The PDK used here is ASAP7 with modified .lib files: the timing, capacitance and power values were changed, while the .lef, .gds and wire RC files are unchanged. All results below are for the modified .lib, and differ from what the original PDK gives.

<file path="src/rtl/mips_ctrl_pkg.sv">
// Shared encodings for the multi-cycle MIPS control path.
// Holds the controller state encoding, the supported opcodes and the datapath
// mux select codes, so the controller and the datapath agree on one definition.
package mips_ctrl_pkg;

  typedef enum logic [3:0] {
    StFetch   = 4'd0,
    StDecode  = 4'd1,
    StMemAddr = 4'd2,
    StMemRd   = 4'd3,
    StMemWb   = 4'd4,
    StMemWr   = 4'd5,
    StRExec   = 4'd6,
    StRWb     = 4'd7,
    StBranch  = 4'd8,
    StIExec   = 4'd9,
    StIWb     = 4'd10,
    StJump    = 4'd11,
    StJal     = 4'd12
  } state_e;

  // Opcodes (IR[31:26])
  localparam logic [5:0] OP_RTYPE = 6'h00;
  localparam logic [5:0] OP_LW    = 6'h23;
  localparam logic [5:0] OP_SW    = 6'h2B;
  localparam logic [5:0] OP_BEQ   = 6'h04;
  localparam logic [5:0] OP_BNE   = 6'h05;
  localparam logic [5:0] OP_ADDI  = 6'h08;
  localparam logic [5:0] OP_ORI   = 6'h0D;
  localparam logic [5:0] OP_J     = 6'h02;
  localparam logic [5:0] OP_JAL   = 6'h03;

  // Register destination select
  localparam logic [1:0] REG_DST_RT = 2'b00;
  localparam logic [1:0] REG_DST_RD = 2'b01;
  localparam logic [1:0] REG_DST_RA = 2'b10;

  // Write-back data select
  localparam logic [1:0] M2R_ALUOUT = 2'b00;
  localparam logic [1:0] M2R_MDR    = 2'b01;
  localparam logic [1:0] M2R_PC     = 2'b10;

  // ALU B operand select
  localparam logic [2:0] ALUB_B       = 3'b000;
  localparam logic [2:0] ALUB_FOUR    = 3'b001;
  localparam logic [2:0] ALUB_SEXT    = 3'b010;
  localparam logic [2:0] ALUB_SEXT_SH = 3'b011;
  localparam logic [2:0] ALUB_ZEXT    = 3'b100;

  // ALU operation select
  localparam logic [1:0] ALUOP_ADD   = 2'b00;
  localparam logic [1:0] ALUOP_SUB   = 2'b01;
  localparam logic [1:0] ALUOP_FUNCT = 2'b10;
  localparam logic [1:0] ALUOP_OR    = 2'b11;

  // PC source select
  localparam logic [1:0] PCSRC_ALU    = 2'b00;
  localparam logic [1:0] PCSRC_ALUOUT = 2'b01;
  localparam logic [1:0] PCSRC_JUMP   = 2'b10;

  function automatic logic op_is_legal(input logic [5:0] op);
    case (op)
      OP_RTYPE, OP_LW, OP_SW, OP_BEQ, OP_BNE,
      OP_ADDI, OP_ORI, OP_J, OP_JAL: return 1'b1;
      default:                       return 1'b0;
    endcase
  endfunction

endpackage

</file>
<file path="src/rtl/multicycle_ctrl.sv">
// Main control FSM for the multi-cycle MIPS datapath.
// Ports:
//   clk, rst (sync, active high)  - clock and reset
//   op                            - IR[31:26], valid from DECODE onward
//   mem_ready                     - memory completes the current access
//   pc_write, pc_write_cond, branch_ne, iord, mem_read, mem_write, ir_write,
//   reg_write                     - datapath enables / qualifiers
//   reg_dst, mem_to_reg, alu_src_a, alu_src_b, alu_op, pc_src
//                                 - datapath mux selects
//   illegal_op, instr_done, state - status and debug
module multicycle_ctrl
  import mips_ctrl_pkg::*;
(
  input  logic       clk,
  input  logic       rst,
  input  logic [5:0] op,
  input  logic       mem_ready,
  output logic       pc_write,
  output logic       pc_write_cond,
  output logic       branch_ne,
  output logic       iord,
  output logic       mem_read,
  output logic       mem_write,
  output logic       ir_write,
  output logic       reg_write,
  output logic [1:0] reg_dst,
  output logic [1:0] mem_to_reg,
  output logic       alu_src_a,
  output logic [2:0] alu_src_b,
  output logic [1:0] alu_op,
  output logic [1:0] pc_src,
  output logic       illegal_op,
  output logic       instr_done,
  output logic [3:0] state
);

  state_e state_q, state_d;

  always_ff @(posedge clk) begin
    if (rst) state_q <= StFetch;
    else     state_q <= state_d;
  end

  assign state = state_q;

  always_comb begin
    state_d = state_q;
    case (state_q)
      StFetch:   if (mem_ready) state_d = StDecode;
      StDecode: begin
        case (op)
          OP_RTYPE:      state_d = StRExec;
          OP_LW, OP_SW:  state_d = StMemAddr;
          OP_BEQ, OP_BNE: state_d = StBranch;
          OP_ADDI, OP_ORI: state_d = StIExec;
          OP_J:          state_d = StJump;
          OP_JAL:        state_d = StJal;
          default:       state_d = StFetch;
        endcase
      end
      StMemAddr: state_d = (op == OP_LW) ? StMemRd : StMemWr;
      StMemRd:   if (mem_ready) state_d = StMemWb;
      StMemWr:   if (mem_ready) state_d = StFetch;
      StRExec:   state_d = StRWb;
      StIExec:   state_d = StIWb;
      StMemWb, StRWb, StBranch, StIWb, StJump, StJal: state_d = StFetch;
      default:   state_d = StFetch;
    endcase
  end

  always_comb begin
    pc_write      = 1'b0;
    pc_write_cond = 1'b0;
    branch_ne     = 1'b0;
    iord          = 1'b0;
    mem_read      = 1'b0;
    mem_write     = 1'b0;
    ir_write      = 1'b0;
    reg_write     = 1'b0;
    reg_dst       = REG_DST_RT;
    mem_to_reg    = M2R_ALUOUT;
    alu_src_a     = 1'b0;
    alu_src_b     = ALUB_B;
    alu_op        = ALUOP_ADD;
    pc_src        = PCSRC_ALU;
    illegal_op    = 1'b0;
    instr_done    = 1'b0;
    case (state_q)
      StFetch: begin
        mem_read  = 1'b1;
        alu_src_b = ALUB_FOUR;
        // PC+4 and IR load only on the cycle the fetch actually completes
        ir_write  = mem_ready;
        pc_write  = mem_ready;
      end
      StDecode: begin
        alu_src_b  = ALUB_SEXT_SH;
        illegal_op = ~op_is_legal(op);
        instr_done = ~op_is_legal(op);
      end
      StMemAddr: begin
        alu_src_a = 1'b1;
        alu_src_b = ALUB_SEXT;
      end
      StMemRd: begin
        mem_read = 1'b1;
        iord     = 1'b1;
      end
      StMemWb: begin
        mem_to_reg = M2R_MDR;
        reg_write  = 1'b1;
        instr_done = 1'b1;
      end
      StMemWr: begin
        mem_write  = 1'b1;
        iord       = 1'b1;
        instr_done = mem_ready;
      end
      StRExec: begin
        alu_src_a = 1'b1;
        alu_op    = ALUOP_FUNCT;
      end
      StRWb: begin
        reg_dst    = REG_DST_RD;
        reg_write  = 1'b1;
        instr_done = 1'b1;
      end
      StBranch: begin
        alu_src_a     = 1'b1;
        alu_op        = ALUOP_SUB;
        pc_src        = PCSRC_ALUOUT;
        pc_write_cond = 1'b1;
        branch_ne     = (op == OP_BNE);
        instr_done    = 1'b1;
      end
      StIExec: begin
        alu_src_a = 1'b1;
        if (op == OP_ADDI) begin
          alu_src_b = ALUB_SEXT;
          alu_op    = ALUOP_ADD;
        end else if (op == OP_ORI) begin
          alu_src_b = ALUB_ZEXT;
          alu_op    = ALUOP_OR;
        end
      end
      StIWb: begin
        reg_write  = 1'b1;
        instr_done = 1'b1;
      end
      StJump: begin
        pc_src     = PCSRC_JUMP;
        pc_write   = 1'b1;
        instr_done = 1'b1;
      end
      StJal: begin
        // Register file latches the already-incremented PC on this same edge
        pc_src     = PCSRC_JUMP;
        pc_write   = 1'b1;
        reg_dst    = REG_DST_RA;
        mem_to_reg = M2R_PC;
        reg_write  = 1'b1;
        instr_done = 1'b1;
      end
      default: ;
    endcase
    // Reset squashes every side effect, whatever state is being abandoned
    if (rst) begin
      pc_write      = 1'b0;
      pc_write_cond = 1'b0;
      ir_write      = 1'b0;
      reg_write     = 1'b0;
      mem_read      = 1'b0;
      mem_write     = 1'b0;
    end
  end

endmodule

</file>
<file path="config.mk">
export PLATFORM = asap7
export DESIGN_NAME = multicycle_ctrl
export DESIGN_NICKNAME = d
export VERILOG_FILES = /design/src/rtl/mips_ctrl_pkg.sv /design/src/rtl/multicycle_ctrl.sv
export SDC_FILE = /design/constraint.sdc
export NUM_CORES = 1
export LEC_CHECK = 0
export ABC_AREA = 1
export BC_NLDM_LIB_FILES = /design/modified/asap7sc7p5t_AO_RVT_FF_nldm_211120.lib /design/modified/asap7sc7p5t_INVBUF_RVT_FF_nldm_220122.lib /design/modified/asap7sc7p5t_OA_RVT_FF_nldm_211120.lib /design/modified/asap7sc7p5t_SIMPLE_RVT_FF_nldm_211120.lib /design/modified/asap7sc7p5t_SEQ_RVT_FF_nldm_220123.lib
export BUFFER_PORTS_ARGS = -buffer_cell BUFx4_ASAP7_75t_R
export CORE_ASPECT_RATIO = 0.8
export CORE_MARGIN = 0.75
export CORE_UTILIZATION = 44
export CORNER = BC
export CTS_BUF_LIST = BUFx4_ASAP7_75t_R BUFx8_ASAP7_75t_R BUFx16f_ASAP7_75t_R
export DETAILED_ROUTE_END_ITERATION = 8
export PLACE_DENSITY = 0.8
export SYNTH_ARGS = -nofsm -noshare
export SYNTH_HDL_FRONTEND = slang
export SYNTH_SLANG_ARGS = --single-unit
</file>
<file path="constraint.sdc">
# times in ps, capacitances in fF
create_clock -name clk -period 250 [get_ports clk]
set_input_delay 50 -clock clk [delete_from_list [all_inputs] [get_ports clk]]
set_output_delay 50 -clock clk [all_outputs]
set_load 10 [all_outputs]
</file>
<file path="asap7_excerpts/config.mk">
# Some lines of asap7/config.mk
# A value set with ?= is a default, which the design's own settings replace.
export DONT_USE_CELLS          = *x1p*_ASAP7* *xp*_ASAP7*
export DONT_USE_CELLS          += SDF* ICG*
export PLACE_DENSITY ?= 0.60
export MIN_ROUTING_LAYER       ?= M2
export MIN_CLK_ROUTING_LAYER   ?= M4
export MAX_ROUTING_LAYER       ?= M7
</file>
<file path="asap7_excerpts/tech.lef">
# Some lines of asap7/lef/asap7_tech_1x_201209.lef
LAYER M2
  TYPE ROUTING ;
  DIRECTION HORIZONTAL ;
  WIDTH 0.018 ;
  PITCH 0.045 0.036 ;
END M2
LAYER M3
  TYPE ROUTING ;
  DIRECTION VERTICAL ;
  PITCH 0.036 ;
  WIDTH 0.018 ;
END M3
LAYER M4
  TYPE ROUTING ;
  DIRECTION HORIZONTAL ;
  PITCH 0.048 ;
  WIDTH 0.024 ;
END M4
LAYER M5
  TYPE ROUTING ;
  DIRECTION VERTICAL ;
  PITCH 0.048 ;
  WIDTH 0.024 ;
END M5
LAYER M6
  TYPE ROUTING ;
  DIRECTION HORIZONTAL ;
  PITCH 0.064 ;
  WIDTH 0.032 ;
END M6
LAYER M7
  TYPE ROUTING ;
  DIRECTION VERTICAL ;
  PITCH 0.064 ;
  WIDTH 0.032 ;
  TYPE ROUTING ;
  DIRECTION VERTICAL ;
END M7
# Some lines of asap7/lef/asap7sc7p5t_28_R_1x_220121a.lef
SITE asap7sc7p5t
  CLASS CORE ;
  SIZE 0.054 BY 0.270 ;
END asap7sc7p5t
</file>
<file path="asap7_excerpts/setRC.tcl">
# Some lines of asap7/setRC.tcl
# Resistance in kohm and capacitance in fF, per um of wire. Final timing uses extracted values instead.
set_layer_rc -layer M2 -resistance 4.62311E-02 -capacitance 1.84542E-01
set_layer_rc -layer M3 -resistance 3.63251E-02 -capacitance 1.53955E-01
set_layer_rc -layer M4 -resistance 2.03083E-02 -capacitance 1.89434E-01
set_layer_rc -layer M5 -resistance 1.93005E-02 -capacitance 1.71593E-01
set_layer_rc -layer M6 -resistance 1.18619E-02 -capacitance 1.76146E-01
set_layer_rc -layer M7 -resistance 1.25311E-02 -capacitance 1.47030E-01
set_wire_rc -signal -resistance 3.23151E-02 -capacitance 1.73323E-01
set_wire_rc -clock -resistance 5.13971E-02 -capacitance 1.44549E-01
</file>
<file path="asap7_excerpts/modified/cells.lib">
/* modified .lib (not the original values) */
/* Excerpt of the modified library that the flow read. Cells: for some kinds of gate, the type with
   the most total area after synthesis of run 1. It also covers part of the worst setup path after
   layout of run 1. Some of that path's arcs have their delay table, with only the index points near
   the path's slews and loads. Further tables are examples, with their first few index points only.
   All files have the units and conditions of the first. Other cells, attributes and tables are
   omitted. */
/* /design/modified/asap7sc7p5t_AO_RVT_FF_nldm_211120.lib (modified) */
library (asap7sc7p5t_AO_RVT_FF_nldm_211120) {
  delay_model : table_lookup;
  capacitive_load_unit (1,ff);
  leakage_power_unit : "1pW";
  time_unit : "1ps";
  voltage_unit : "1V";
  input_threshold_pct_fall : 50;
  input_threshold_pct_rise : 50;
  nom_voltage : 0.77;
  output_threshold_pct_fall : 50;
  output_threshold_pct_rise : 50;
  slew_lower_threshold_pct_fall : 10;
  slew_lower_threshold_pct_rise : 10;
  slew_upper_threshold_pct_fall : 90;
  slew_upper_threshold_pct_rise : 90;
  lu_table_template (delay_template_7x7_x1) {
    variable_1 : input_net_transition;
    variable_2 : total_output_net_capacitance;
  }
  power_lut_template (power_template_7x7_x1) {
    variable_1 : input_transition_time;
    variable_2 : total_output_net_capacitance;
  }
  cell (AOI21x1_ASAP7_75t_R) {
    area : 0.11664;
    leakage_power () {
      value : 76.753;
    }
    pin (Y) {
      direction : output;
      function : "(!A1 * !B) + (!A2 * !B)";
      timing () {
        related_pin : "A1";
        timing_sense : negative_unate;
        timing_type : combinational;
        cell_rise (delay_template_7x7_x1) {
          index_1 ("5, 10, 20");
          index_2 ("0.36, 0.72");
          values ( \
            "8.17635, 9.59599", \
            "9.46444, 11.0426", \
            "11.2268, 13.044" \
          );
        }
      }
      internal_power () {
        related_pin : "B";
        when : "(!A1 * !A2)";
        rise_power (power_template_7x7_x1) {
          index_1 ("5, 10, 20");
          index_2 ("0.36, 0.72");
          values ( \
            "0.542416, 0.550402", \
            "0.533288, 0.537718", \
            "0.540377, 0.541962" \
          );
        }
      }
    }
    pin (A1) {
      direction : input;
      capacitance : 1.10341;
    }
    pin (A2) {
      direction : input;
      capacitance : 0.969895;
    }
    pin (B) {
      direction : input;
      capacitance : 1.10504;
    }
  }
}
/* /design/modified/asap7sc7p5t_INVBUF_RVT_FF_nldm_220122.lib (modified) */
library (asap7sc7p5t_INVBUF_RVT_FF_nldm_211120) {
  lu_table_template (delay_template_7x7_x1) {
    variable_1 : input_net_transition;
    variable_2 : total_output_net_capacitance;
  }
  cell (BUFx6f_ASAP7_75t_R) {
    area : 0.1458;
    leakage_power () {
      value : 247.883;
    }
    pin (Y) {
      direction : output;
      function : "A";
      timing () {
        related_pin : "A";
        timing_sense : positive_unate;
        timing_type : combinational;
        cell_rise (delay_template_7x7_x1) {
          index_1 ("20, 40, 80");
          index_2 ("5.76, 11.52");
          values ( \
            "31.9602, 37.4584", \
            "38.5799, 44.2159", \
            "47.244, 53.0683" \
          );
        }
      }
    }
    pin (A) {
      direction : input;
      capacitance : 1.49314;
    }
  }
  cell (INVx1_ASAP7_75t_R) {
    area : 0.04374;
    leakage_power () {
      value : 31.9639;
    }
    pin (Y) {
      direction : output;
      function : "!A";
      timing () {
        related_pin : "A";
        timing_sense : negative_unate;
        timing_type : combinational;
        cell_rise (delay_template_7x7_x1) {
          index_1 ("5, 10");
          index_2 ("0.72, 1.44");
          values ( \
            "6.28063, 8.66876", \
            "8.06795, 10.7023" \
          );
        }
      }
    }
    pin (A) {
      direction : input;
      capacitance : 0.711065;
    }
  }
}
/* /design/modified/asap7sc7p5t_OA_RVT_FF_nldm_211120.lib (modified) */
library (asap7sc7p5t_OA_RVT_FF_nldm_211120) {
  lu_table_template (delay_template_7x7_x1) {
    variable_1 : input_net_transition;
    variable_2 : total_output_net_capacitance;
  }
  cell (OAI21x1_ASAP7_75t_R) {
    area : 0.11664;
    leakage_power () {
      value : 49.4503;
    }
    pin (Y) {
      direction : output;
      function : "(!A1 * !A2) + (!B)";
      timing () {
        related_pin : "A2";
        timing_sense : negative_unate;
        timing_type : combinational;
        cell_rise (delay_template_7x7_x1) {
          index_1 ("10, 20, 40");
          index_2 ("1.44, 2.88, 5.76");
          values ( \
            "15.6242, 21.0409, 31.7608", \
            "18.6848, 24.5408, 35.3135", \
            "23.2523, 30.0373, 42.0392" \
          );
        }
      }
    }
    pin (A1) {
      direction : input;
      capacitance : 1.22682;
    }
    pin (A2) {
      direction : input;
      capacitance : 1.06813;
    }
    pin (B) {
      direction : input;
      capacitance : 1.3651;
    }
  }
}
/* /design/modified/asap7sc7p5t_SIMPLE_RVT_FF_nldm_211120.lib (modified) */
library (asap7sc7p5t_SIMPLE_RVT_FF_nldm_250407) {
  lu_table_template (delay_template_7x7) {
    variable_1 : input_net_transition;
    variable_2 : total_output_net_capacitance;
  }
  power_lut_template (power_template_7x7) {
    variable_1 : input_transition_time;
    variable_2 : total_output_net_capacitance;
  }
  cell (AND3x1_ASAP7_75t_R) {
    area : 0.08748;
    cell_leakage_power : 52.8755;
    leakage_power () {
      value : 52.8755;
    }
    pin (Y) {
      direction : output;
      function : "(A * B * C)";
      internal_power () {
        related_pin : "C";
        rise_power (power_template_7x7) {
          index_1 ("5, 10");
          index_2 ("0.72, 1.44");
          values ( \
            "0.554051, 0.569097", \
            "0.537714, 0.552598" \
          );
        }
      }
    }
    pin (A) {
      direction : input;
      capacitance : 0.555324;
    }
    pin (B) {
      direction : input;
      capacitance : 0.52058;
    }
    pin (C) {
      direction : input;
      capacitance : 0.548604;
    }
  }
  cell (AND3x4_ASAP7_75t_R) {
    area : 0.20412;
    pin (Y) {
      direction : output;
      function : "(A * B * C)";
      timing () {
        related_pin : "A";
        timing_sense : positive_unate;
        timing_type : combinational;
        cell_rise (delay_template_7x7) {
          index_1 ("40, 80");
          index_2 ("2.88, 5.76, 11.52");
          values ( \
            "27.5878, 30.6496, 35.7361", \
            "33.0006, 36.0534, 41.053" \
          );
        }
      }
    }
    pin (A) {
      direction : input;
      capacitance : 0.922471;
    }
    pin (B) {
      direction : input;
      capacitance : 0.884603;
    }
    pin (C) {
      direction : input;
      capacitance : 0.914762;
    }
  }
  cell (NAND2x1_ASAP7_75t_R) {
    area : 0.08748;
    cell_leakage_power : 34.3207;
    leakage_power () {
      value : 34.3207;
    }
    pin (Y) {
      direction : output;
      function : "(!A) + (!B)";
    }
    pin (A) {
      direction : input;
      capacitance : 1.2732;
    }
    pin (B) {
      direction : input;
      capacitance : 1.27505;
    }
  }
  cell (NAND2x2_ASAP7_75t_R) {
    area : 0.1458;
    pin (Y) {
      direction : output;
      function : "(!A) + (!B)";
      timing () {
        related_pin : "B";
        timing_sense : negative_unate;
        timing_type : combinational;
        cell_fall (delay_template_7x7) {
          index_1 ("5, 10, 20");
          index_2 ("1.44, 2.88");
          values ( \
            "8.31338, 10.7852", \
            "10.1389, 13.1004", \
            "12.2622, 16.1725" \
          );
        }
      }
    }
    pin (A) {
      direction : input;
      capacitance : 2.47693;
    }
    pin (B) {
      direction : input;
      capacitance : 2.62168;
    }
  }
  cell (NOR2x1_ASAP7_75t_R) {
    area : 0.08748;
    cell_leakage_power : 39.4507;
    leakage_power () {
      value : 39.4507;
    }
    pin (Y) {
      direction : output;
      function : "(!A * !B)";
      timing () {
        related_pin : "A";
        timing_sense : negative_unate;
        timing_type : combinational;
        cell_rise (delay_template_7x7) {
          index_1 ("5, 10");
          index_2 ("0.72, 1.44, 2.88");
          values ( \
            "11.2577, 14.392, 20.5223", \
            "13.2798, 16.5141, 22.6751" \
          );
        }
      }
    }
    pin (A) {
      direction : input;
      capacitance : 1.26375;
    }
    pin (B) {
      direction : input;
      capacitance : 1.28086;
    }
  }
  cell (OR2x2_ASAP7_75t_R) {
    area : 0.08748;
    cell_leakage_power : 71.5553;
    leakage_power () {
      value : 71.5553;
    }
    pin (Y) {
      direction : output;
      function : "(A) + (B)";
      timing () {
        related_pin : "A";
        timing_sense : positive_unate;
        timing_type : combinational;
        cell_fall (delay_template_7x7) {
          index_1 ("5, 10, 20");
          index_2 ("2.88, 5.76");
          values ( \
            "18.505, 22.4775", \
            "19.6534, 23.6311", \
            "21.8222, 25.7955" \
          );
        }
      }
    }
    pin (A) {
      direction : input;
      capacitance : 0.556895;
    }
    pin (B) {
      direction : input;
      capacitance : 0.554881;
    }
  }
  cell (OR3x1_ASAP7_75t_R) {
    area : 0.08748;
    pin (Y) {
      direction : output;
      function : "(A) + (B) + (C)";
      timing () {
        related_pin : "A";
        timing_sense : positive_unate;
        timing_type : combinational;
        cell_fall (delay_template_7x7) {
          index_1 ("10, 20, 40");
          index_2 ("0.72, 1.44, 2.88");
          values ( \
            "18.6537, 21.1318, 25.2637", \
            "21.4166, 23.8927, 28.0248", \
            "25.7372, 28.2973, 32.5357" \
          );
        }
      }
    }
    pin (A) {
      direction : input;
      capacitance : 0.634084;
    }
    pin (B) {
      direction : input;
      capacitance : 0.594791;
    }
    pin (C) {
      direction : input;
      capacitance : 0.62688;
    }
  }
}
/* /design/modified/asap7sc7p5t_SEQ_RVT_FF_nldm_220123.lib (modified) */
library (asap7sc7p5t_SEQ_RVT_FF_nldm_220123) {
  lu_table_template (delay_template_7x7) {
    variable_1 : input_net_transition;
    variable_2 : total_output_net_capacitance;
  }
  power_lut_template (passive_power_template_7x1) {
    variable_1 : input_transition_time;
  }
  cell (DFFHQNx1_ASAP7_75t_R) {
    area : 0.2916;
    leakage_power () {
      value : 81.3769;
    }
    pin (QN) {
      direction : output;
      function : "IQN";
    }
    pin (CLK) {
      direction : input;
      capacitance : 0.428048;
      internal_power () {
        when : "(!D * !QN)";
        fall_power (passive_power_template_7x1) {
          index_1 ("5, 10");
          values ( \
            "1.02191, 1.01366" \
          );
        }
      }
    }
    pin (D) {
      direction : input;
      capacitance : 0.509507;
    }
    ff (IQN,IQNN) {
      clocked_on : "CLK";
      next_state : "!D";
    }
  }
  cell (DFFHQNx2_ASAP7_75t_R) {
    area : 0.30618;
    pin (QN) {
      direction : output;
      function : "IQN";
      timing () {
        related_pin : "CLK";
        timing_sense : non_unate;
        timing_type : rising_edge;
        cell_rise (delay_template_7x7) {
          index_1 ("10, 20, 40");
          index_2 ("5.76, 11.52, 23.04");
          values ( \
            "84.5866, 101.045, 128.803", \
            "88.8404, 105.281, 133.056", \
            "95.0851, 111.526, 139.301" \
          );
        }
      }
    }
    pin (CLK) {
      direction : input;
      capacitance : 0.428006;
    }
    pin (D) {
      direction : input;
      capacitance : 0.509673;
    }
    ff (IQN,IQNN) {
      clocked_on : "CLK";
      next_state : "!D";
    }
  }
}
</file>
(results with the modified .lib)
Cells and area after synthesis of run 1, for the excerpt's cell types
{ "synth_cells_by_type": {"columns": ["cell", "n", "total_area_um2"], "rows": [
  ["AND3x1", 18, 1.575],
  ["AOI21x1", 10, 1.166],
  ["DFFHQNx1", 4, 1.166],
  ["OAI21x1", 7, 0.816],
  ["INVx1", 14, 0.612],
  ["NAND2x1", 7, 0.612],
  ["NOR2x1", 7, 0.612],
  ["BUFx6f", 2, 0.292],
  ["OR2x2", 3, 0.262],
  ["OR3x1", 3, 0.262],
  ["types not in the excerpt (12)", 36, 3.295],
  ["all cells", 111, 10.673]
]} }

Cell delays on the worst setup path of the routed design of run 1
Loads are pin plus wire capacitance. Wire resistance can move a delay away from a plain table lookup.
{ "layout_launch": {"path_type": "reg-to-output", "launch_clock_arrival_ps": 66.3} }
{ "layout_arcs": {"columns": ["cell", "arc", "edge_in_out", "input_wire_delay_ps", "input_transition_ps", "load_fF", "arc_delay_ps", "out_arrival_ps"], "rows": [
  ["DFFHQNx2", "CLK to QN", "rise to rise", 0.0, 14.1, 8.89, 94.8, 161.1],
  ["AND3x4", "A to Y", "rise to rise", 1.0, 65.9, 4.38, 32.5, 194.6],
  ["NAND2x2", "B to Y", "rise to fall", 0.5, 14.4, 1.76, 11.8, 206.8],
  ["OR3x1", "A to Y", "fall to fall", 0.1, 15.1, 0.90, 20.6, 227.6],
  ["OR2x2", "A to Y", "fall to fall", 0.1, 9.3, 4.56, 21.5, 249.2],
  ["OAI21x1", "A2 to Y", "fall to rise", 0.7, 16.3, 2.12, 20.1, 270.0],
  ["BUFx6f", "A to Y", "rise to rise", 0.4, 33.7, 10.09, 40.4, 310.8]
]} }
{ "layout_path_end": {"arrival_ps": 311.5, "required_time_ps": 200.0, "slack_ps": -111.5} }

(results with the modified .lib)
==> summary.md, run 1 <==
| Metric | Value |
|---|---|
| Routability cong. | approximately 0.48 |
| Pin count of the biggest net entering global routing | 9 |
| GRT Total Usage | 0.125 |
| Clk Latency, worst-skew pair | 66 ps |
| Worst path top cell family by delay | flip-flops |
| Worst-path maximum fanout | 8 |
| Final setup viols | 30 |
| WL final | approximately 470 um |
| Top layer in use | M5 |
| Synthesized area | 10.7 sq um |
| Synthesis Warnings | 1 |
| Max Clock Skew | 1.37 ps |
| Final core occ | 0.938 |
| CTS buffer count | 3 |
| Critical path's largest stage delay | 95 ps |
| Combinational Power Share | 0.872 |
| Antenna Cells | 0 |
| Total power | ~1.2 mW |
| Max Clock Freq | roughly 2.8 GHz |
| Final period util | 1.45 |
| Peak VDD IR | 0.0294 V |
| Max FFs per register | 4 |
| Area leader, netlist | AND3x1 |
| Clock power frac | 0.054 |
| DP Area | 17.2 sq um |
| Crit path kind | register to output port |
| Slew HR | 0.736 |
| Post-Place Cells | 195 |
| Overflow after GRT | 0 |
| CP Buf/Inv Count | 1 |
| RSZ-0062 raised after global routing | yes |
| Pwr Density | 54400 nW/um^2 |
| Die span in y | 5.91 um |
| Vias | 1430 |
| Post-route setup slack | -111 ps |
| Port Buffers | 34 |
| Clock Path Buffers | 2 |
| CTS Hold Bufs | 0 |
| Max-slew violation count | 0 |
| M4 wire len | 52 um |
| CTS tree | done |
| Dominant cells by area after synthesis | AND3x1, AND2x2, DFFHQNx1 |
| Area grow syn2layout | 107% |
| First-pass GRT wire length | 642 um |
| Iter 0 DRT Violations | 22 |
| Routed Antenna Nets | 0 |
| Post-synth ARST share | 0 |
| Routed length on M2 | between 150 and 200 um |
| Fin cells | 212 |
| CTS Root Cell | BUFx4 |
| Fraction of layout cells with a size suffix above 1 | 0.672 |
| IO Pins | 35 |
| Syn_nets | 120 |
| Cells after Synth | 111 |
| Via density per instance | around 6.7 |
| Status | complete, but fails checks |
| Critical path required time | 200 ps |
| FP Rows | 16 |
| Yosys top cell area share | 0.148 |
| Core Area | between 20 and 25 sq um |
| WL/cell | 2.20 um |
| Vias in the first global route | approximately 1300 |
| CTS Sinks | 4 |
| #FFs+latches synth | 4 |
| LEAKAGE | 18.1 nW |
| Tmin final | about 360 ps |
| Die X-Extent | 7.01 um |
| Switching part of the total | 0.362 |
| Worst hold path class | primary input to register |
| Startpoint Class | register |
| Failing checks | setup timing |
| Final Hold Viols | 0 |
| Synth Flop Type | DFFHQNx1 |
| DRC | 0 |
| Max-cap violations | 0 |
| Syn avg cell area | 0.0962 sq um |
| Fin nets | about 190 |
| Drt pass-1 iters | 2 |
| Yosys cell types | 22 |
| Final setup TNS | -2232 ps |
| Worst-path clk slew | between 10 and 15 ps |
| Slowest cell on the critical path | DFFHQNx2 |
| CTS HTree Levels | 1 |
| Worst-margin pin slew | between 80 and 90 ps |
| CP arrival | 311 ps |
| Sw power | 0.435 mW |
| Die area | 41.4 sq um |
| Flop pwr share | 0.074 |
| HPWL after DPL | 240 um |
| Final design area excluding fillers | 22.1 sq um |
| Crit. End Element | output port |
| Critical Path, Cell by Cell | AND3x4, NAND2x2, OR3x1, OR2x2, OAI21x1, BUFx6f |
| Proportion of synthesized chip area in sequential cells | 0.109 |
| Starting density of the core | 0.453 |
| M3 WL | between 200 and 250 um |
| P_int | 0.767 mW |
==> layout make-up <==
cell class	instances	area [sq um]
repair buffers	69	9.42
multi-input cells	85	9.05
fillers	58	1.47
flip-flops and latches	4	1.22
inverters	19	1.15
well taps	32	0.933
clock buffers	3	0.306
==> repair_timing <==
action,in CTS,in global routing
endpoints found under the setup margin,30,30
pin swaps,16,12
setup buffers,10,8
gates resized for setup,83,13
==> cells in the mapped netlist, types with 2 or more instances <==
cell and count:
AND3x1 18, AO21x1 5, INVx1 14, BUFx6f 2
OAI21x1 7, AND2x2 17, DFFHQNx1 4, OR4x1 2
NOR2x1 7, NAND2x1 7, AOI21x1 10, INVx2 4
OR3x1 3, OR2x2 3
==> worst paths after layout <==
kind | slack [ps] | startpoint | endpoint | depth (start not counted)
max | -111 | state[3] | instr_done | 6
min reg2reg | 136 | state[3] | state[0] | 4
min | 44 | mem_ready | state[2] | 4
max reg2reg | -54 | state[0] | state[1] | 8
==> power groups by stage <==
stage	sequential (mW)	clock (mW)	combinational, mW
final	0.0894	0.0647	1.05
after global routing	0.0898	0.0654	1.06
after global placement	0.0835	0	0.719
after detailed placement	0.0837	0	0.722
after CTS	0.0863	0.0639	0.941
after floorplan	0.0769	0	0.501
==> per-stage QoR <==
stage | hold WS, ps | worst slack (ps)
floorplan | 62.1 | -49.5
global placement | 109 | -52.3
detailed placement | 110 | -54.1
CTS | 43.8 | -98.7
global route | 46.9 | -113
finish | 43.6 | -111
==> cells in the final DEF (no fill, tap or decap) <==
master / netlist / routed
AND2x2: 17 / 11
AND2x4: 1 / 7
AND3x1: 18 / 15
AND3x2: 0 / 1
AND3x4: 0 / 2
AND4x1: 1 / 1
AND4x2: 1 / 1
AO21x2: 0 / 5
AO221x2: 1 / 1
AOI21x1: 10 / 10
BUFx12f: 0 / 10
BUFx3: 0 / 24
BUFx4: 0 / 11
BUFx4f: 0 / 2
BUFx6f: 2 / 25
DFFHQNx2: 0 / 4
INVx1: 14 / 10
INVx2: 4 / 2
INVx3: 0 / 3
INVx4: 0 / 2
INVx5: 1 / 2
NAND2x1: 7 / 6
NAND2x2: 0 / 1
NOR2x1: 7 / 6
NOR2x2: 0 / 1
OAI21x1: 7 / 7
OR2x2: 3 / 3
OR2x6: 0 / 1
OR3x1: 3 / 3
OR4x1: 2 / 1
OR4x2: 1 / 2
==> metal layers <==
layer / GRT usage / vias to the layer above
M4: 0.0372 / 38
M5: 0.0364 / 0
M3: 0.259 / 139
M6: 0 / 0
M2: 0.272 / 748
M7: 0 / -
M1: - / 505
==> worst register-to-register path, delay by kind of cell, from the launching register on <==
kind	cells	stage delay, ps
compound gates	4	95
buf+inv	3	65
flops	1	96
simple gates	1	30
==> logic make-up after synthesis <==
kind of cell           after synthesis  share of synthesized area
DFF                                  4                      0.109
AOI/OAI and AO/OA                   23                      0.242
buffers and inverters               22                      0.123
and+or+nand+nor                     62                      0.526
Power figures use the tool's default switching activity.
==> run 2, diff against run 1 <==
- CORE_MARGIN: 0.75 -> 1
(results with the modified .lib)
==> summary.md, run 2 (synthesized netlist as in run 1, its figures left out) <==
| Metric | Value |
|---|---|
| Status | complete, but fails checks |
| Failing checks | setup timing |
| Final design area excluding fillers | 21.2 sq um (-4.2%) |
| WL/cell | 1.70 um (-23%) |
| FP Rows | 16 (unchanged) |
| Starting density of the core | 0.453 (unchanged) |
| Overflow after GRT | 0 (unchanged) |
| Via density per instance | 6.25 (-7.3%) |
| Iter 0 DRT Violations | 19 (-14%) |
| Worst hold path class | primary input to register |
| Area grow syn2layout | 98.4% |
| Tmin final | 364 ps (+2.32 ps) |
| Max-cap violations | 0 (unchanged) |
| Max Clock Freq | 2.75 GHz (-0.64%) |
| Fin cells | 211 (-0.47%) |
| Startpoint Class | register |
| Final setup TNS | -2364 ps (-132 ps) |
| Max FFs per register | 4 (unchanged) |
| Critical path required time | 200 ps (about the same) |
| CTS Hold Bufs | 0 (unchanged) |
| Final Hold Viols | 0 (unchanged) |
| GRT Total Usage | 0.0870 (-0.0380) |
| Crit path kind | register to output port |
| Vias | 1319 (-7.8%) |
| Post-route setup slack | -114 ps (-2.32 ps) |
| Worst-path maximum fanout | 6 (-2) |
| Vias in the first global route | 1273 (-2.2%) |
| Fillers | 87 (+50%) |
| Crit. End Element | output port |
| Hold_sp | mem_ready |
| Pre-CTS setup slack | -53.9 ps (+0.160 ps) |
| Hold path depth | 4 (unchanged) |
| Peak VDD IR | 0.0238 V (-19%) |
| Core Area | 23.6 sq um (unchanged) |
| Fin nets | 189 (-1.0%) |
| Worst-path clk slew | 14 ps (about the same) |
| FF-to-FF setup slack | -61 ps (-7 ps) |
| HPWL after DPL | 253 um (+5.2%) |
| CTS Root Cell | BUFx4 |
| CTS tree | done |
| Slew HR | 0.741 (+0.00563) |
| Fraction of layout cells with a size suffix above 1 | 0.665 (-0.00742) |
| Port Buffers | 34 (unchanged) |
| Die span in y | 6.41 um (+8.5%) |
| CTS Sinks | 4 (unchanged) |
| First-pass GRT wire length | 554 um (-14%) |
| Pin count of the biggest net entering global routing | 9 (unchanged) |
| Reg2reg path depth | 9 (+1) |
| Final core occ | 0.899 (-0.0390) |
| CTS buffer count | 3 (unchanged) |
| Post-Place Cells | 199 (+2.1%) |
| R2R Path End | state[1] |
| Pwr Density | 56400 nW/um^2 (+3.7%) |
| Final period util | 1.46 (+0.00927) |
| IO Pins | 35 (unchanged) |
| Die area | 48.1 sq um (+16%) |
| DP Area | 17.6 sq um (+2.4%) |
| Final setup viols | 30 (unchanged) |
| Routed Antenna Nets | 0 (unchanged) |
| Clk Latency, worst-skew pair | 67 ps (about the same) |
| Worst hold endpoint | state[2] |
| Routability cong. | 0.488 (+1.2%) |
| WL final | 359 um (-23%) |
| CTS HTree Levels | 1 (unchanged) |
| Die X-Extent | 7.51 um (+7.1%) |
| Max Clock Skew | 1.65 ps (+0.283 ps) |
| Clock Path Buffers | 2 (unchanged) |
| RSZ-0062 raised after global routing | yes |
| R2r startpoint | state[0] |
| Max-slew violation count | 0 (unchanged) |
| CP arrival | 314 ps (+2 ps) |
| DRC | 0 (unchanged) |
| Commonest cells after routing, fill and taps aside | BUFx3, BUFx6f, AND3x1 |
| Drt pass-1 iters | 2 (unchanged) |
| Most common cell after layout, fill and taps aside | BUFx3 |
| Antenna Cells | 0 (unchanged) |
| LEAKAGE | 16.6 nW (-8.0%) |
| Worst-margin pin slew | 82.8 ps (-1.80 ps) |
-- run 2: critical path, stage by stage (launching register included) --
cell and delay, ps:
DFFHQNx1 78, BUFx3 43, AND2x4 19, AND3x4 19
AO21x2 27, AO21x2 27, BUFx6f 33
-- run 2: worst max-delay path by stage --
| stage | start | endpoint | cells after the start |
|---|---|---|---|
| after floorplan | state[3] | instr_done | 6 |
| after global placement | op[4] | illegal_op | 7 |
| after detailed placement | op[4] | illegal_op | 7 |
| after CTS | state[0] | pc_write | 6 |
| after global routing | state[0] | instr_done | 7 |
| final | state[0] | pc_write | 6 |
-- run 2: final cells by class --
| type | instances | area, sq um | area share |
|---|---|---|---|
| Inverter | 19 | 1.11 | 0.0523 |
| Multi-Input combinational cell | 85 | 8.88 | 0.419 |
| Timing Repair Buffer | 67 | 8.63 | 0.408 |
| Clock buffer | 4 | 0.408 | 0.0193 |
| Sequential cell | 4 | 1.21 | 0.0572 |
| Tap cell | 32 | 0.933 | 0.0441 |
-- run 2: per-layer routing --
metal  up-vias  GRT usage  wire (um)
M7           -          0          0
M1         502          -          -
M4          30     0.0187         36
M6           0          0          0
M5           0     0.0320         15
M2         688      0.198        130
M3          99      0.172        176
-- run 2: timing repair --
| item | CTS | global route |
|---|---|---|
| pin swaps | 6 | 9 |
| setup endpoints to repair | 30 | 30 |
| setup buffers | 4 | 7 |
| resized for setup | 62 | 10 |
-- run 2: power by group --
group	switching (mW)	total [mW]	internal, mW
combinational	0.387	1.03	0.640
clock	0.0113	0.0841	0.0728
sequential	0.0209	0.0833	0.0623
-- run 2: metrics by stage --
stage          total power, mW  hold WS (ps)
2_1_floorplan            0.578          62.1
3_3_place_gp             0.826           102
3_5_place_dp             0.830           105
4_1_cts                   1.08          41.8
5_1_grt                   1.21          46.3
6_report                  1.19          43.8
